`src/rtl/sdc_pkg.sv`:
```
// Shared types and constants for the SD card controller data paths.
// The serial CRC16 step is kept here so the read and write paths use one definition.
package sdc_pkg;

  typedef enum logic [3:0] {
    S_IDLE,
    S_FETCH,
    S_START,
    S_DATA,
    S_CRC,
    S_END,
    S_WAIT_RESP,
    S_RESP,
    S_BUSY,
    S_FIN
  } sdc_wr_state_e;

  localparam logic [15:0] CRC16_POLY    = 16'h1021;
  localparam logic [2:0]  TOKEN_OK      = 3'b010;
  localparam logic [2:0]  TOKEN_CRC_ERR = 3'b101;
  localparam logic [2:0]  TOKEN_WR_ERR  = 3'b110;
  localparam int unsigned BLK_BITS      = 4096;

  // One bit of CCITT CRC16 (x^16+x^12+x^5+1), MSB-first serial form.
  function automatic logic [15:0] crc16_step(input logic [15:0] crc, input logic bit_in);
    logic fb;
    fb = crc[15] ^ bit_in;
    return {crc[14:0], 1'b0} ^ (fb ? CRC16_POLY : 16'h0000);
  endfunction

endpackage

```
`src/rtl/sdc_crc16_serial.sv`:
```
// Bit-serial CRC16 accumulator for the SD DAT lines.
// clr has priority over en; the value holds when en is low.
module sdc_crc16_serial
  import sdc_pkg::*;
(
  input  logic        clk,
  input  logic        clr,
  input  logic        en,
  input  logic        bit_in,
  output logic [15:0] crc
);

  always_ff @(posedge clk) begin
    if (clr) begin
      crc <= '0;
    end else if (en) begin
      crc <= crc16_step(crc, bit_in);
    end
  end

endmodule

```
`src/rtl/sdc_blk_wr_dat.sv`:
```
// SD write data path: serializes one block from block RAM onto DAT0 (1-bit mode),
// then captures the card's CRC status token and waits out card busy.
module sdc_blk_wr_dat
  import sdc_pkg::*;
#(
  parameter int unsigned BLK_WORDS    = 64,
  parameter int unsigned ADDR_W       = 11,
  parameter int unsigned TIMEOUT_CLKS = 65535
) (
  input  logic              clk,
  input  logic              reset,
  input  logic              start,
  input  logic [ADDR_W-1:0] blk_base_addr,
  output logic [ADDR_W-1:0] bram_addr,
  input  logic [63:0]       bram_rd_data,
  input  logic              sd_clk_en,
  output logic              dat_out,
  output logic              dat_oe,
  input  logic              dat_in,
  output logic              busy,
  output logic              done,
  output logic [2:0]        crc_status,
  output logic              crc_ok,
  output logic              timeout
);

  localparam int unsigned TOTAL_BITS = BLK_WORDS * 64;
  localparam int unsigned CNT_W      = $clog2(TOTAL_BITS);
  localparam int unsigned TO_W       = $clog2(TIMEOUT_CLKS + 1);

  sdc_wr_state_e state_q, state_d;

  logic [63:0]       shift_q;
  logic [63:0]       hold_q;
  logic [1:0]        fetch_cnt;
  logic              refill_d1;
  logic              refill_d2;
  logic [CNT_W-1:0]  cnt_q;
  logic [TO_W-1:0]   to_cnt;
  logic [15:0]       crc;
  logic              crc_clr;
  logic              crc_en;
  logic              to_last;
  logic              word_end;
  logic              reload;
  logic              prefetch;

  assign to_last  = (to_cnt == TO_W'(TIMEOUT_CLKS - 1));
  assign word_end = (cnt_q[5:0] == 6'd63);
  // Final word is already in the shifter, and the holding register already has it
  // one word earlier, so reload/prefetch stop short of the block end.
  assign reload   = word_end && (cnt_q < CNT_W'(TOTAL_BITS - 64));
  assign prefetch = word_end && (cnt_q < CNT_W'(TOTAL_BITS - 128));

  assign crc_clr = reset || ((state_q == S_START) && sd_clk_en);
  assign crc_en  = (state_q == S_DATA) && sd_clk_en;

  sdc_crc16_serial u_crc (
    .clk    (clk),
    .clr    (crc_clr),
    .en     (crc_en),
    .bit_in (shift_q[63]),
    .crc    (crc)
  );

  always_comb begin
    state_d = state_q;
    case (state_q)
      S_IDLE:      if (start) state_d = S_FETCH;
      S_FETCH:     if (fetch_cnt == 2'd2) state_d = S_START;
      S_START:     if (sd_clk_en) state_d = S_DATA;
      S_DATA:      if (sd_clk_en && (cnt_q == CNT_W'(TOTAL_BITS - 1))) state_d = S_CRC;
      S_CRC:       if (sd_clk_en && (cnt_q == CNT_W'(15))) state_d = S_END;
      S_END:       if (sd_clk_en && (cnt_q == CNT_W'(1))) state_d = S_WAIT_RESP;
      S_WAIT_RESP: if (sd_clk_en) begin
                     if (!dat_in)      state_d = S_RESP;
                     else if (to_last) state_d = S_FIN;
                   end
      S_RESP:      if (sd_clk_en && (cnt_q == CNT_W'(3))) state_d = S_BUSY;
      S_BUSY:      if (sd_clk_en && (dat_in || to_last)) state_d = S_FIN;
      S_FIN:       state_d = S_IDLE;
      default:     state_d = S_IDLE;
    endcase
  end

  always_ff @(posedge clk) begin
    if (reset) begin
      state_q    <= S_IDLE;
      bram_addr  <= '0;
      dat_out    <= 1'b1;
      dat_oe     <= 1'b0;
      busy       <= 1'b0;
      done       <= 1'b0;
      crc_status <= '0;
      crc_ok     <= 1'b0;
      timeout    <= 1'b0;
      shift_q    <= '0;
      hold_q     <= '0;
      fetch_cnt  <= '0;
      refill_d1  <= 1'b0;
      refill_d2  <= 1'b0;
      cnt_q      <= '0;
      to_cnt     <= '0;
    end else begin
      state_q   <= state_d;
      done      <= 1'b0;
      refill_d1 <= 1'b0;
      refill_d2 <= refill_d1;
      // RAM data for a newly issued address is registered two clocks later.
      if (refill_d2) hold_q <= bram_rd_data;

      case (state_q)
        S_IDLE: begin
          if (start) begin
            bram_addr  <= blk_base_addr;
            busy       <= 1'b1;
            crc_status <= '0;
            crc_ok     <= 1'b0;
            timeout    <= 1'b0;
            fetch_cnt  <= '0;
          end
        end
        S_FETCH: begin
          fetch_cnt <= fetch_cnt + 2'd1;
          case (fetch_cnt)
            2'd0:    bram_addr <= bram_addr + ADDR_W'(1);
            2'd1:    shift_q   <= bram_rd_data;
            2'd2:    hold_q    <= bram_rd_data;
            default: ;
          endcase
        end
        S_START: begin
          if (sd_clk_en) begin
            dat_oe  <= 1'b1;
            dat_out <= 1'b0;
            cnt_q   <= '0;
          end
        end
        S_DATA: begin
          if (sd_clk_en) begin
            dat_out <= shift_q[63];
            cnt_q   <= (cnt_q == CNT_W'(TOTAL_BITS - 1)) ? '0 : cnt_q + CNT_W'(1);
            if (reload) shift_q <= hold_q;
            else        shift_q <= {shift_q[62:0], 1'b0};
            if (prefetch) begin
              bram_addr <= bram_addr + ADDR_W'(1);
              refill_d1 <= 1'b1;
            end
          end
        end
        S_CRC: begin
          if (sd_clk_en) begin
            dat_out <= crc[4'd15 - cnt_q[3:0]];
            cnt_q   <= (cnt_q == CNT_W'(15)) ? '0 : cnt_q + CNT_W'(1);
          end
        end
        S_END: begin
          if (sd_clk_en) begin
            dat_out <= 1'b1;
            if (cnt_q == '0) begin
              cnt_q <= CNT_W'(1);
            end else begin
              dat_oe <= 1'b0;
              cnt_q  <= '0;
              to_cnt <= '0;
            end
          end
        end
        S_WAIT_RESP: begin
          if (sd_clk_en) begin
            if (!dat_in)      cnt_q   <= '0;
            else if (to_last) timeout <= 1'b1;
            else              to_cnt  <= to_cnt + TO_W'(1);
          end
        end
        S_RESP: begin
          if (sd_clk_en) begin
            if (cnt_q != CNT_W'(3)) begin
              crc_status <= {crc_status[1:0], dat_in};
              cnt_q      <= cnt_q + CNT_W'(1);
            end else begin
              cnt_q  <= '0;
              to_cnt <= '0;
            end
          end
        end
        S_BUSY: begin
          if (sd_clk_en && !dat_in) begin
            if (to_last) timeout <= 1'b1;
            else         to_cnt  <= to_cnt + TO_W'(1);
          end
        end
        S_FIN: begin
          done   <= 1'b1;
          busy   <= 1'b0;
          crc_ok <= (crc_status == TOKEN_OK);
        end
        default: ;
      endcase
    end
  end

endmodule

```
`config.mk`:
```
export PLATFORM = ihp-sg13g2
export DESIGN_NAME = sdc_blk_wr_dat
export DESIGN_NICKNAME = d
export VERILOG_FILES = /design/src/rtl/sdc_pkg.sv /design/src/rtl/sdc_crc16_serial.sv /design/src/rtl/sdc_blk_wr_dat.sv
export SDC_FILE = /design/constraint.sdc
export NUM_CORES = 1
export LEC_CHECK = 0
export BUFFER_PORTS_ARGS = -buffer_cell sg13g2_buf_4
export CAP_MARGIN = 20
export CORE_MARGIN = 17
export CORE_UTILIZATION = 52
export DETAILED_ROUTE_END_ITERATION = 8
export PLACE_DENSITY = 0.72
export REMOVE_ABC_BUFFERS = 1
export SYNTH_ARGS = -nofsm -noshare
export SYNTH_HDL_FRONTEND = slang
export SYNTH_SLANG_ARGS = --single-unit
```
`constraint.sdc`:
```
create_clock -name clk -period 2.4 [get_ports clk]
set_input_delay 0.36 -clock clk [delete_from_list [all_inputs] [get_ports clk]]
set_output_delay 0.36 -clock clk [all_outputs]
set_load 0.05 [all_outputs]
```
==> impl_metrics.py, run 1 <==
metrics = {
    "outcome": {
        "outcome": "finished with violations",
        "violations": "fanout limit",
    },
    "clocking": {
        "htreeDepth": 5,
        "cts_root_buffer": "buf_8",
        "numCtsBuffers": 49,
        "cts.sink_count": 200,
        "cts_setup_buffers": 0,
        "post_cts_resized": 0,
        "clk_pin_slew_ns": 0.03,
        "clock_latency_ns": 0.37,
        "tritoncts": "done",
        "postCtsHoldBufs": 0,
        "clock_path_buffers": 3,
    },
    "placement": {
        "portBuffers": 99,
        "placed_cell_area_um2": 23600,
        "dp_hpwl_um": 32600,
        "gp_congestion": 0.480,
    },
    "sta": {
        "relSlewSlack_pct": 82.4,
        "setup_viol": 0,
        "worst_pin_slew_ns": 0.442,
        "rsz0062_at_grt": "false",
        "slew_viol_final": 0,
        "min_period_over_period_pct": 80.0,
        "fmax_mhz": 521,
        "layout_min_cycle_time_ns": 1.92,
        "drv_fanout": 1,
        "hold_viol_final": 0,
        "skew_ns": 0.00858,
        "hold_slack_ns": 0.143,
    },
    "die": {
        "coreArea_um2": 39300,
        "die-area_um2": 55100,
        "die_x_um": 235,
        "io_pins": 100,
        "tapCellCount": 0,
        "die_h_um": 235,
        "std_cell_rows": 52,
        "initial_utilization_pct": 53.2,
    },
    "synth": {
        "synthCells": 1406,
        "syn_area_um2": 20900,
        "ys.flop_type": "dfrbpq_1",
        "yosysWarnings": 1,
        "synth_top_area_cell": "dfrbpq_1",
        "synth_area_leaders": "dfrbpq_1, nand3_1, nand2_1, a21oi_1, o21ai_1",
        "yosysSeqAreaShare_pct": 46.8,
        "synth_top_area_share_pct": 46.8,
        "avgSynthCellArea_um2": 14.9,
        "synth_most_common_cell": "nand2_1",
        "synth_cell_types": 40,
        "synth_seq_cells": 200,
        "synth_commonest_cells": "nand2_1, nand3_1, dfrbpq_1",
    },
    "route": {
        "wl_per_cell_um": 23.4,
        "antenna_left": 0,
        "via_count": 10537,
        "drt-pass1-iter-count": 4,
        "drc_errors": 0,
        "avgViaCountPerCell": 5.89,
        "drt_iter0_drc": 622,
        "drt_wl_total_um": 41900,
    },
    "worst_setup_path": {
        "slowest_delay_ns": 0.37,
        "crit_path_start_kind": "flop",
        "cpMaxStageDelayCell": "nand3_1",
        "cpMostUsedCell": "buf_1",
        "critical_path_class": "flop to flop",
        "rr_worst_depth": 8,
        "cp.depth": 8,
        "crit_fanout": 7,
        "critPathTopFamily": "simple AND/OR/NAND/NOR gates",
        "timing.critical_path.arrival_ns": 2.15,
        "worstSetupEndpointType": "flop",
        "worstPathRequired_ns": 2.63,
        "crit_chain": "buf_1 -> buf_1 -> nor2b_2 -> o21ai_1 -> a22oi_1 -> nand3_1 -> or3_1 -> a21oi_1",
        "cp.buffers_inverters": 2,
    },
    "grt": {
        "grt_max_degree": 17,
        "antenna_found_initial": 0,
        "grt.total_usage_pct": 10.1,
        "grt_first_pass_wirelength_um": 67800,
        "grt_pass1_vias": 10779,
        "grt_remaining_overflow": 0,
    },
    "hold_path": {
        "holdPathStages": 2,
        "hp-class": "input pin to flop",
    },
    "power": {
        "power_density_nw_per_um2": 372,
        "p_leak_nw": 1000,
        "peakVddDrop_uv": 10400,
    },
    "layout": {
        "insertedDiodeCount": 0,
        "drive_gt1_share_pct": 10.2,
        "area_growth_pct": 20.1,
        "final_nets": 1862,
        "fin_area_um2": 25100,
    },
    "run": {
        "cap_violations": 0,
    },
}
[routing by layer]
metal	vias up	global-route usage [%]	wire, um	part of all wire, %
Metal1	5542	-	-	-
Metal2	4727	25.2	22200	53
Metal3	264	16.1	18400	44
Metal4	4	0	1270	3.0
Metal5	-	0	7	0.017
[flip-flops by register name, indices dropped and copies added, names as in the netlist, 3 cells and up]
| register | flops |
|---|---|
| hold_q | 64 |
| shift_q | 64 |
| to_cnt | 16 |
| u_crc.crc | 16 |
| cnt_q | 12 |
| bram_addr | 11 |
| state_q | 4 |
| crc_status | 3 |
[cells in the final DEF (no fill, tap or decap), drive strengths merged]
master,instances
buf,314
nand2,258
nand3,219
dfrbpq,200
tiehi,200
a21oi,185
o21ai,102
nand2b,82
nor2,51
inv,23
nand4,19
xor2,18
and2,17
nor2b,15
a22oi,12
nor3,11
and4,9
nor4,8
and3,8
a221oi,7
or4,6
or3,6
a21o,5
xnor2,4
mux4,4
or2,3
nand3b,1
mux2,1
[logic make-up (layout without fill, tap and decap cells)]
| family | after synthesis | in the layout | share of synthesized area (%) |
|---|---|---|---|
| AND/OR/NAND/NOR | 713 | 713 | 29.7 |
| AO/OA/AOI/OAI | 311 | 311 | 13.9 |
| flip-flops | 200 | 200 | 46.8 |
| buffers and inverters | 154 | 337 | 7.25 |
| XOR/XNOR | 22 | 22 | 1.53 |
| multiplexers | 5 | 5 | 0.815 |
| other | 1 | 200 | 0.0347 |
[where the power goes]
part	internal, mW	switching [mW]
Combinational	0.510	0.867
Clock	1.99	1.03
Sequential	4.84	0.124
[cell type report]
class                      instances  area (um^2)
tie                              200         1450
clock inverter                     8         43.5
sequential                       200         9800
clock buffer                      49         1500
timing repair buffer             265         2650
inverter                          15         81.6
fill                            2104        14200
multi-input combinational       1051         9610
[stage by stage]
stage	std cells	utilization [%]	worst slack (ns)	total power [mW]	TNS (ns)
global route	1788	63.9	0.341	9.71	0
floorplan	1466	-	-0.645	5.83	-46.78
CTS	1788	63.9	0.534	9.38	0
finish	1788	63.9	0.480	9.36	0
detailed placement	1731	60.0	0.579	6.36	0
global placement	1731	60.0	0.597	6.34	0
[final timing paths]
| check | endpoint | start | slack (ns) |
|---|---|---|---|
| setup / recovery | to_cnt[12]$_SDFFE_PP0P_ | state_q[2]$_SDFFE_PP0P_ | 0.48 |
| hold / removal | crc_status[2]$_SDFFE_PP0P_ | reset | 0.14 |
| setup reg to reg | to_cnt[12]$_SDFFE_PP0P_ | state_q[2]$_SDFFE_PP0P_ | 0.48 |
| hold reg to reg | refill_d2$_SDFF_PP0_ | refill_d1$_SDFF_PP0_ | 0.27 |
Note: power is estimated with default switching activity, not from simulation.
==> run 2, diff against run 1 <==
--- a/config.mk
+++ b/config.mk
@@ -5,12 +5,13 @@
 export SDC_FILE = /design/constraint.sdc
 export NUM_CORES = 1
 export LEC_CHECK = 0
+export ABC_AREA = 1
 export BUFFER_PORTS_ARGS = -buffer_cell sg13g2_buf_4
 export CAP_MARGIN = 20
 export CORE_MARGIN = 17
 export CORE_UTILIZATION = 52
 export DETAILED_ROUTE_END_ITERATION = 8
-export PLACE_DENSITY = 0.72
+export PLACE_DENSITY = 0.73
 export REMOVE_ABC_BUFFERS = 1
 export SYNTH_ARGS = -nofsm -noshare
 export SYNTH_HDL_FRONTEND = slang
==> constraint.sdc (replaced) <==
create_clock -name clk -period 2.01 [get_ports clk]
set_input_delay 0.3015 -clock clk [delete_from_list [all_inputs] [get_ports clk]]
set_output_delay 0.3015 -clock clk [all_outputs]
set_load 0.05 [all_outputs]
==> run 2 against run 1 <==
The flow still finishes with violations (fanout limit). Clock power increased by 19%. Via count fell by 5.0%. Area after synthesis down 3.5%. Fmax increased by 11%. Final cell count increased by 0.73%. Setup slack got worse by 0.21 ns. Sequential cell count is the same. Sequential share of layout area increased by 0.69 points. Die area fell by 3.0%. Count of clock-buffer cells in the layout is the same. Wire length down 8.0%.
==> impl_metrics.py, run 2 <==
metrics = {
    "power": {
        "p_leak_nw": 946,
        "power.total_mw": 12.5,
        "pwr-share-clk_pct": 28.8,
        "intPower_mw": 9.46,
        "power_density_nw_per_um2": 505,
        "pwr-share-comb_pct": 19.6,
        "switchingPower_mw": 3.00,
        "pwr-share-seq_pct": 51.5,
        "sw_frac_of_total_pct": 24.1,
        "peakVddDrop_uv": 22500,
    },
    "clocking": {
        "clk_pin_slew_ns": 0.03,
        "cts_root_buffer": "buf_8",
        "tritoncts": "done",
        "htreeDepth": 5,
        "postCtsHoldBufs": 0,
        "cts.sink_count": 200,
        "cts_setup_buffers": 0,
        "clock_path_buffers": 3,
        "clock_latency_ns": 0.37,
        "post_cts_resized": 0,
        "numCtsBuffers": 49,
    },
    "sta": {
        "skew_ns": 0.00864,
        "fin_ws_ns": 0.273,
        "fmax_mhz": 576,
        "min_period_over_period_pct": 86.4,
        "tns_ns": 0,
        "slew_viol_final": 0,
        "hold_viol_final": 0,
        "hold_slack_ns": 0.0766,
        "rsz0062_at_grt": "false",
        "layout_min_cycle_time_ns": 1.74,
        "worst_pin_slew_ns": 0.293,
        "setup_viol": 0,
        "drv_fanout": 1,
        "relSlewSlack_pct": 88.3,
    },
    "route": {
        "metal3_length_um": 16700,
        "drt-pass1-iter-count": 5,
        "metal4_length_um": 800,
        "wl_per_cell_um": 21.4,
        "drc_errors": 0,
        "drt_wl_total_um": 38500,
        "via_count": 10012,
        "avgViaCountPerCell": 5.56,
        "antenna_left": 0,
        "metal2Wirelength_um": 21100,
        "drt_iter0_drc": 561,
    },
    "grt": {
        "antenna_found_initial": 0,
        "grt_max_degree": 17,
        "grt_first_pass_wirelength_um": 63400,
        "grt_pass1_vias": 10469,
        "grt_remaining_overflow": 0,
        "grt.total_usage_pct": 9.60,
    },
    "die": {
        "tapCellCount": 0,
        "die_h_um": 231,
        "coreArea_um2": 37900,
        "initial_utilization_pct": 53.2,
        "die_x_um": 231,
        "die-area_um2": 53400,
        "io_pins": 100,
        "std_cell_rows": 51,
    },
    "synth": {
        "synth_cell_types": 33,
        "yosysSeqAreaShare_pct": 48.5,
        "syn_area_um2": 20200,
        "synth_area_leaders": "dfrbpq_1, a21oi_1, o21ai_1, nand2b_1, nand3_1",
        "synth_most_common_cell": "a21oi_1",
        "synthCells": 1400,
        "synth_top_area_cell": "dfrbpq_1",
        "ys.flop_type": "dfrbpq_1",
        "synth_seq_cells": 200,
        "synth_top_area_share_pct": 48.5,
        "synth_commonest_cells": "a21oi_1, dfrbpq_1, o21ai_1",
        "yosysWarnings": 1,
        "avgSynthCellArea_um2": 14.4,
    },
    "layout": {
        "fin_area_um2": 24700,
        "area_growth_pct": 22.3,
        "drive_gt1_share_pct": 11.7,
        "final_cell_mix": "a21oi_1, dfrbpq_1, tiehi, o21ai_1, inv_1",
        "final_nets": 1875,
        "final_util_pct": 65.1,
        "reg_top3": "hold_q (64), shift_q (64)",
        "final_common_cell": "a21oi_1",
        "insertedDiodeCount": 0,
        "final_cells": 1801,
    },
    "placement": {
        "post-place-ws_ns": 0.283,
        "dp_cells": 1744,
        "portBuffers": 99,
        "dp_hpwl_um": 29800,
        "placed_cell_area_um2": 23200,
        "gp_congestion": 0.502,
    },
    "worst_setup_path": {
        "crit_fanout": 8,
        "cpMostUsedCell": "buf_1",
        "critical_path_class": "flop to flop",
        "crit_chain": "nor2_2 -> inv_2 -> nor2_1 -> buf_1 -> buf_1 -> buf_1 -> buf_1 -> nand3_1 -> a21oi_1",
        "slowest_delay_ns": 0.23,
        "worstSetupEndpointType": "flop",
        "worstPathRequired_ns": 2.25,
        "crit_path_start_kind": "flop",
        "timing.critical_path.arrival_ns": 1.98,
        "cpMaxStageDelayCell": "dfrbpq_1",
    },
    "hold_path": {
        "hp-class": "input pin to flop",
    },
    "outcome": {
        "violations": "fanout limit",
        "outcome": "finished with violations",
    },
    "run": {
        "cap_violations": 0,
    },
}
run 2: changes by cell type in the layout (fill, tap and decap cells not counted), sizes merged, moves of 59 or more:
cell / previous run / this run
nand2: 258 / 117
inv: 23 / 153
nand3: 219 / 96
a21oi: 185 / 273
o21ai: 102 / 176
nand2b: 82 / 141
run 2: critical path, delay by kind of cell, from the launching register on:
kind | cells | cell delay [ns]
AO/OA/AOI/OAI | 1 | 0.09
buffers and inverters | 5 | 0.84
flip-flops | 1 | 0.23
AND/OR/NAND/NOR | 3 | 0.44
run 2: worst paths after layout:
check	start	end	slack (ns)	cells past startpoint
min reg2reg	refill_d1$_SDFF_PP0_	refill_d2$_SDFF_PP0_	0.27	1
min	reset	dat_oe$_SDFFE_PP0P_	0.08	2
max	state_q[3]$_SDFFE_PP0P_	shift_q[6]$_SDFFE_PP0P_	0.27	9
max reg2reg	state_q[3]$_SDFFE_PP0P_	shift_q[6]$_SDFFE_PP0P_	0.27	9
run 2: layout make-up:
type	instances	area, um^2
clock buffer	49	1500
multi-input combinational	957	8550
fill	2016	13200
inverter	145	809
clock inverter	8	43.5
tie	200	1450
sequential	200	9800
timing repair buffer	242	2550
run 2: per-layer routing:
layer   share of wire (%)  global-route usage [%]
Metal2                 55                    24.3
Metal3                 43                    15.1
Metal4                2.1                  0.0244
Metal5                  0                       0
run 2: power by group through the flow:
stage | Sequential, mW | Clock [mW] | Combinational [mW]
after CTS | 6.43 | 3.64 | 2.43
final | 6.43 | 3.60 | 2.45
after global placement | 6.47 | 0 | 2.38
after detailed placement | 6.48 | 0 | 2.41
after floorplan | 6.59 | 0 | 1.47
after global routing | 6.47 | 3.81 | 2.72
run 2: cells by family (layout without fill, tap and decap cells):
logic type,count (synthesis),in the layout,synth area share (%)
AND/OR/NAND/NOR,493,493,21.1
AO/OA/AOI/OAI,458,458,20.8
buffers and inverters,242,444,9.11
flip-flops,200,200,48.5
XOR/XNOR,6,6,0.431
other,1,200,0.0359
==> run 3, diff against run 2 <==
--- a/config.mk
+++ b/config.mk
@@ -10,6 +10,7 @@
 export CAP_MARGIN = 20
 export CORE_MARGIN = 17
 export CORE_UTILIZATION = 52
+export CTS_BUF_LIST = sg13g2_buf_16
 export DETAILED_ROUTE_END_ITERATION = 8
 export PLACE_DENSITY = 0.73
 export REMOVE_ABC_BUFFERS = 1
==> run 3 against run 2 <==
The flow still finishes with violations (fanout limit). Global-route usage rose by 0.14 points. Final cell count stayed put. Hold slack improved by 0.083 ns. Critical path depth is 4 higher. Sequential share of layout area down 1.1 points. Highest routed layer unchanged.
==> impl_metrics.py, run 3 (synthesis gave the netlist of run 2 again) <==
metrics = {
    "worst_setup_path": {
        "timing.critical_path.arrival_ns": 1.92,
        "cpMaxStageDelayCell": "dfrbpq_1",
        "worstPathRequired_ns": 2.16,
        "critPathTopFamily": "simple AND/OR/NAND/NOR gates",
        "cp.depth": 13,
        "crit_chain": "nand2_2 -> inv_2 -> nand2_2 -> nor2_2 -> nand2_2 -> nor2b_2 -> nand2_1 -> buf_2 -> buf_2 -> buf_1 -> nand2b_1 -> nand3_1 -> a21oi_1",
        "critical_path_class": "flop to flop",
        "cpMostUsedCell": "nand2_2",
        "crit_fanout": 8,
        "cp.buffers_inverters": 4,
        "crit_path_start_kind": "flop",
        "slowest_delay_ns": 0.26,
        "rr_worst_depth": 13,
        "worstSetupEndpointType": "flop",
    },
    "route": {
        "drc_errors": 0,
        "drt_iter0_drc": 491,
        "drt-pass1-iter-count": 5,
        "via_count": 10057,
        "drt_wl_total_um": 39100,
        "wl_per_cell_um": 21.7,
        "antenna_left": 0,
        "avgViaCountPerCell": 5.58,
    },
    "grt": {
        "grt_first_pass_wirelength_um": 64100,
        "grt_max_degree": 17,
        "grt_pass1_vias": 10443,
        "grt.total_usage_pct": 9.74,
        "grt_remaining_overflow": 0,
        "antenna_found_initial": 0,
    },
    "hold_path": {
        "hp-class": "input pin to flop",
        "holdPathStages": 2,
    },
    "power": {
        "power_density_nw_per_um2": 545,
        "power.total_mw": 13.9,
        "peakVddDrop_uv": 24400,
        "p_leak_nw": 925,
    },
    "run": {
        "cap_violations": 0,
    },
    "clocking": {
        "postCtsHoldBufs": 0,
        "tritoncts": "done",
        "cts_root_buffer": "buf_16",
        "post_cts_resized": 0,
        "numCtsBuffers": 49,
        "clock_path_buffers": 3,
        "htreeDepth": 5,
        "cts.sink_count": 200,
        "cts_setup_buffers": 0,
        "clock_latency_ns": 0.29,
        "clk_pin_slew_ns": 0.02,
    },
    "sta": {
        "hold_viol_final": 0,
        "rsz0062_at_grt": "false",
        "setup_viol": 0,
        "slew_viol_final": 0,
        "min_period_over_period_pct": 87.9,
        "drv_fanout": 1,
        "relSlewSlack_pct": 88.4,
        "tns_ns": 0,
        "layout_min_cycle_time_ns": 1.77,
        "fmax_mhz": 566,
        "skew_ns": 0.00562,
        "worst_pin_slew_ns": 0.290,
        "hold_slack_ns": 0.160,
    },
    "layout": {
        "reg_top3": "hold_q (64), shift_q (64)",
        "final_cells": 1801,
        "n_fill_cell": 1954,
        "drive_gt1_share_pct": 11.7,
        "insertedDiodeCount": 0,
        "area_growth_pct": 25.9,
        "final_nets": 1875,
        "final_cell_mix": "a21oi_1, dfrbpq_1, tiehi, o21ai_1, inv_1",
        "final_common_cell": "a21oi_1",
    },
    "die": {
        "coreArea_um2": 37900,
        "io_pins": 100,
        "std_cell_rows": 51,
        "die_h_um": 231,
        "initial_utilization_pct": 53.2,
        "die-area_um2": 53400,
        "die_x_um": 231,
        "tapCellCount": 0,
    },
    "outcome": {
        "violations": "fanout limit",
        "outcome": "finished with violations",
    },
    "placement": {
        "dp_cells": 1744,
        "gp_congestion": 0.502,
        "dp_hpwl_um": 29800,
        "portBuffers": 99,
    },
}
==> run 3: path summary, 6_finish.rpt <==
check / startpoint / end / slack (ns)
hold / removal: reset / dat_oe$_SDFFE_PP0P_ / 0.16
setup / recovery: cnt_q[0]$_SDFFE_PP0P_ / shift_q[9]$_SDFFE_PP0P_ / 0.24
setup reg to reg: cnt_q[0]$_SDFFE_PP0P_ / shift_q[9]$_SDFFE_PP0P_ / 0.24
hold reg to reg: refill_d1$_SDFF_PP0_ / refill_d2$_SDFF_PP0_ / 0.26
==> run 3: through the flow <==
| stage | utilization (%) | instance area [um^2] | worst slack [ns] |
|---|---|---|---|
| finish | 67.0 | 25400 | 0.244 |
| global route | 67.0 | 25400 | 0.0993 |
| CTS | 67.0 | 25400 | 0.249 |
| detailed placement | 61.0 | 23200 | 0.283 |
| global placement | 61.0 | 23200 | 0.339 |
| floorplan | - | 20600 | -2.31 |
==> run 3: area by class of cell <==
cell class / instances / area [um^2] / share of cell area, %
sequential: 200 / 9800 / 38.5
clock buffer: 49 / 2220 / 8.74
tie: 200 / 1450 / 5.71
timing repair buffer: 242 / 2550 / 10.0
multi-input combinational: 957 / 8550 / 33.6
inverter: 145 / 809 / 3.18
clock inverter: 8 / 43.5 / 0.171
==> run 3: metal layers <==
layer / part of all wire (%) / vias to the layer above / global-route usage (%) / wire length, um
Metal1: - / 5406 / - / -
Metal2: 55 / 4469 / 25.0 / 21500
Metal3: 43 / 182 / 15.0 / 16700
Metal4: 2.5 / 0 / 0.0650 / 994
Metal5: 0 / - / 0 / 0
==> run 3: power by group <==
| part | internal, mW | total, mW | switching, mW |
|---|---|---|---|
| logic | 0.917 | 2.46 | 1.54 |
| registers | 6.18 | 6.44 | 0.259 |
| clock network | 3.54 | 4.95 | 1.41 |
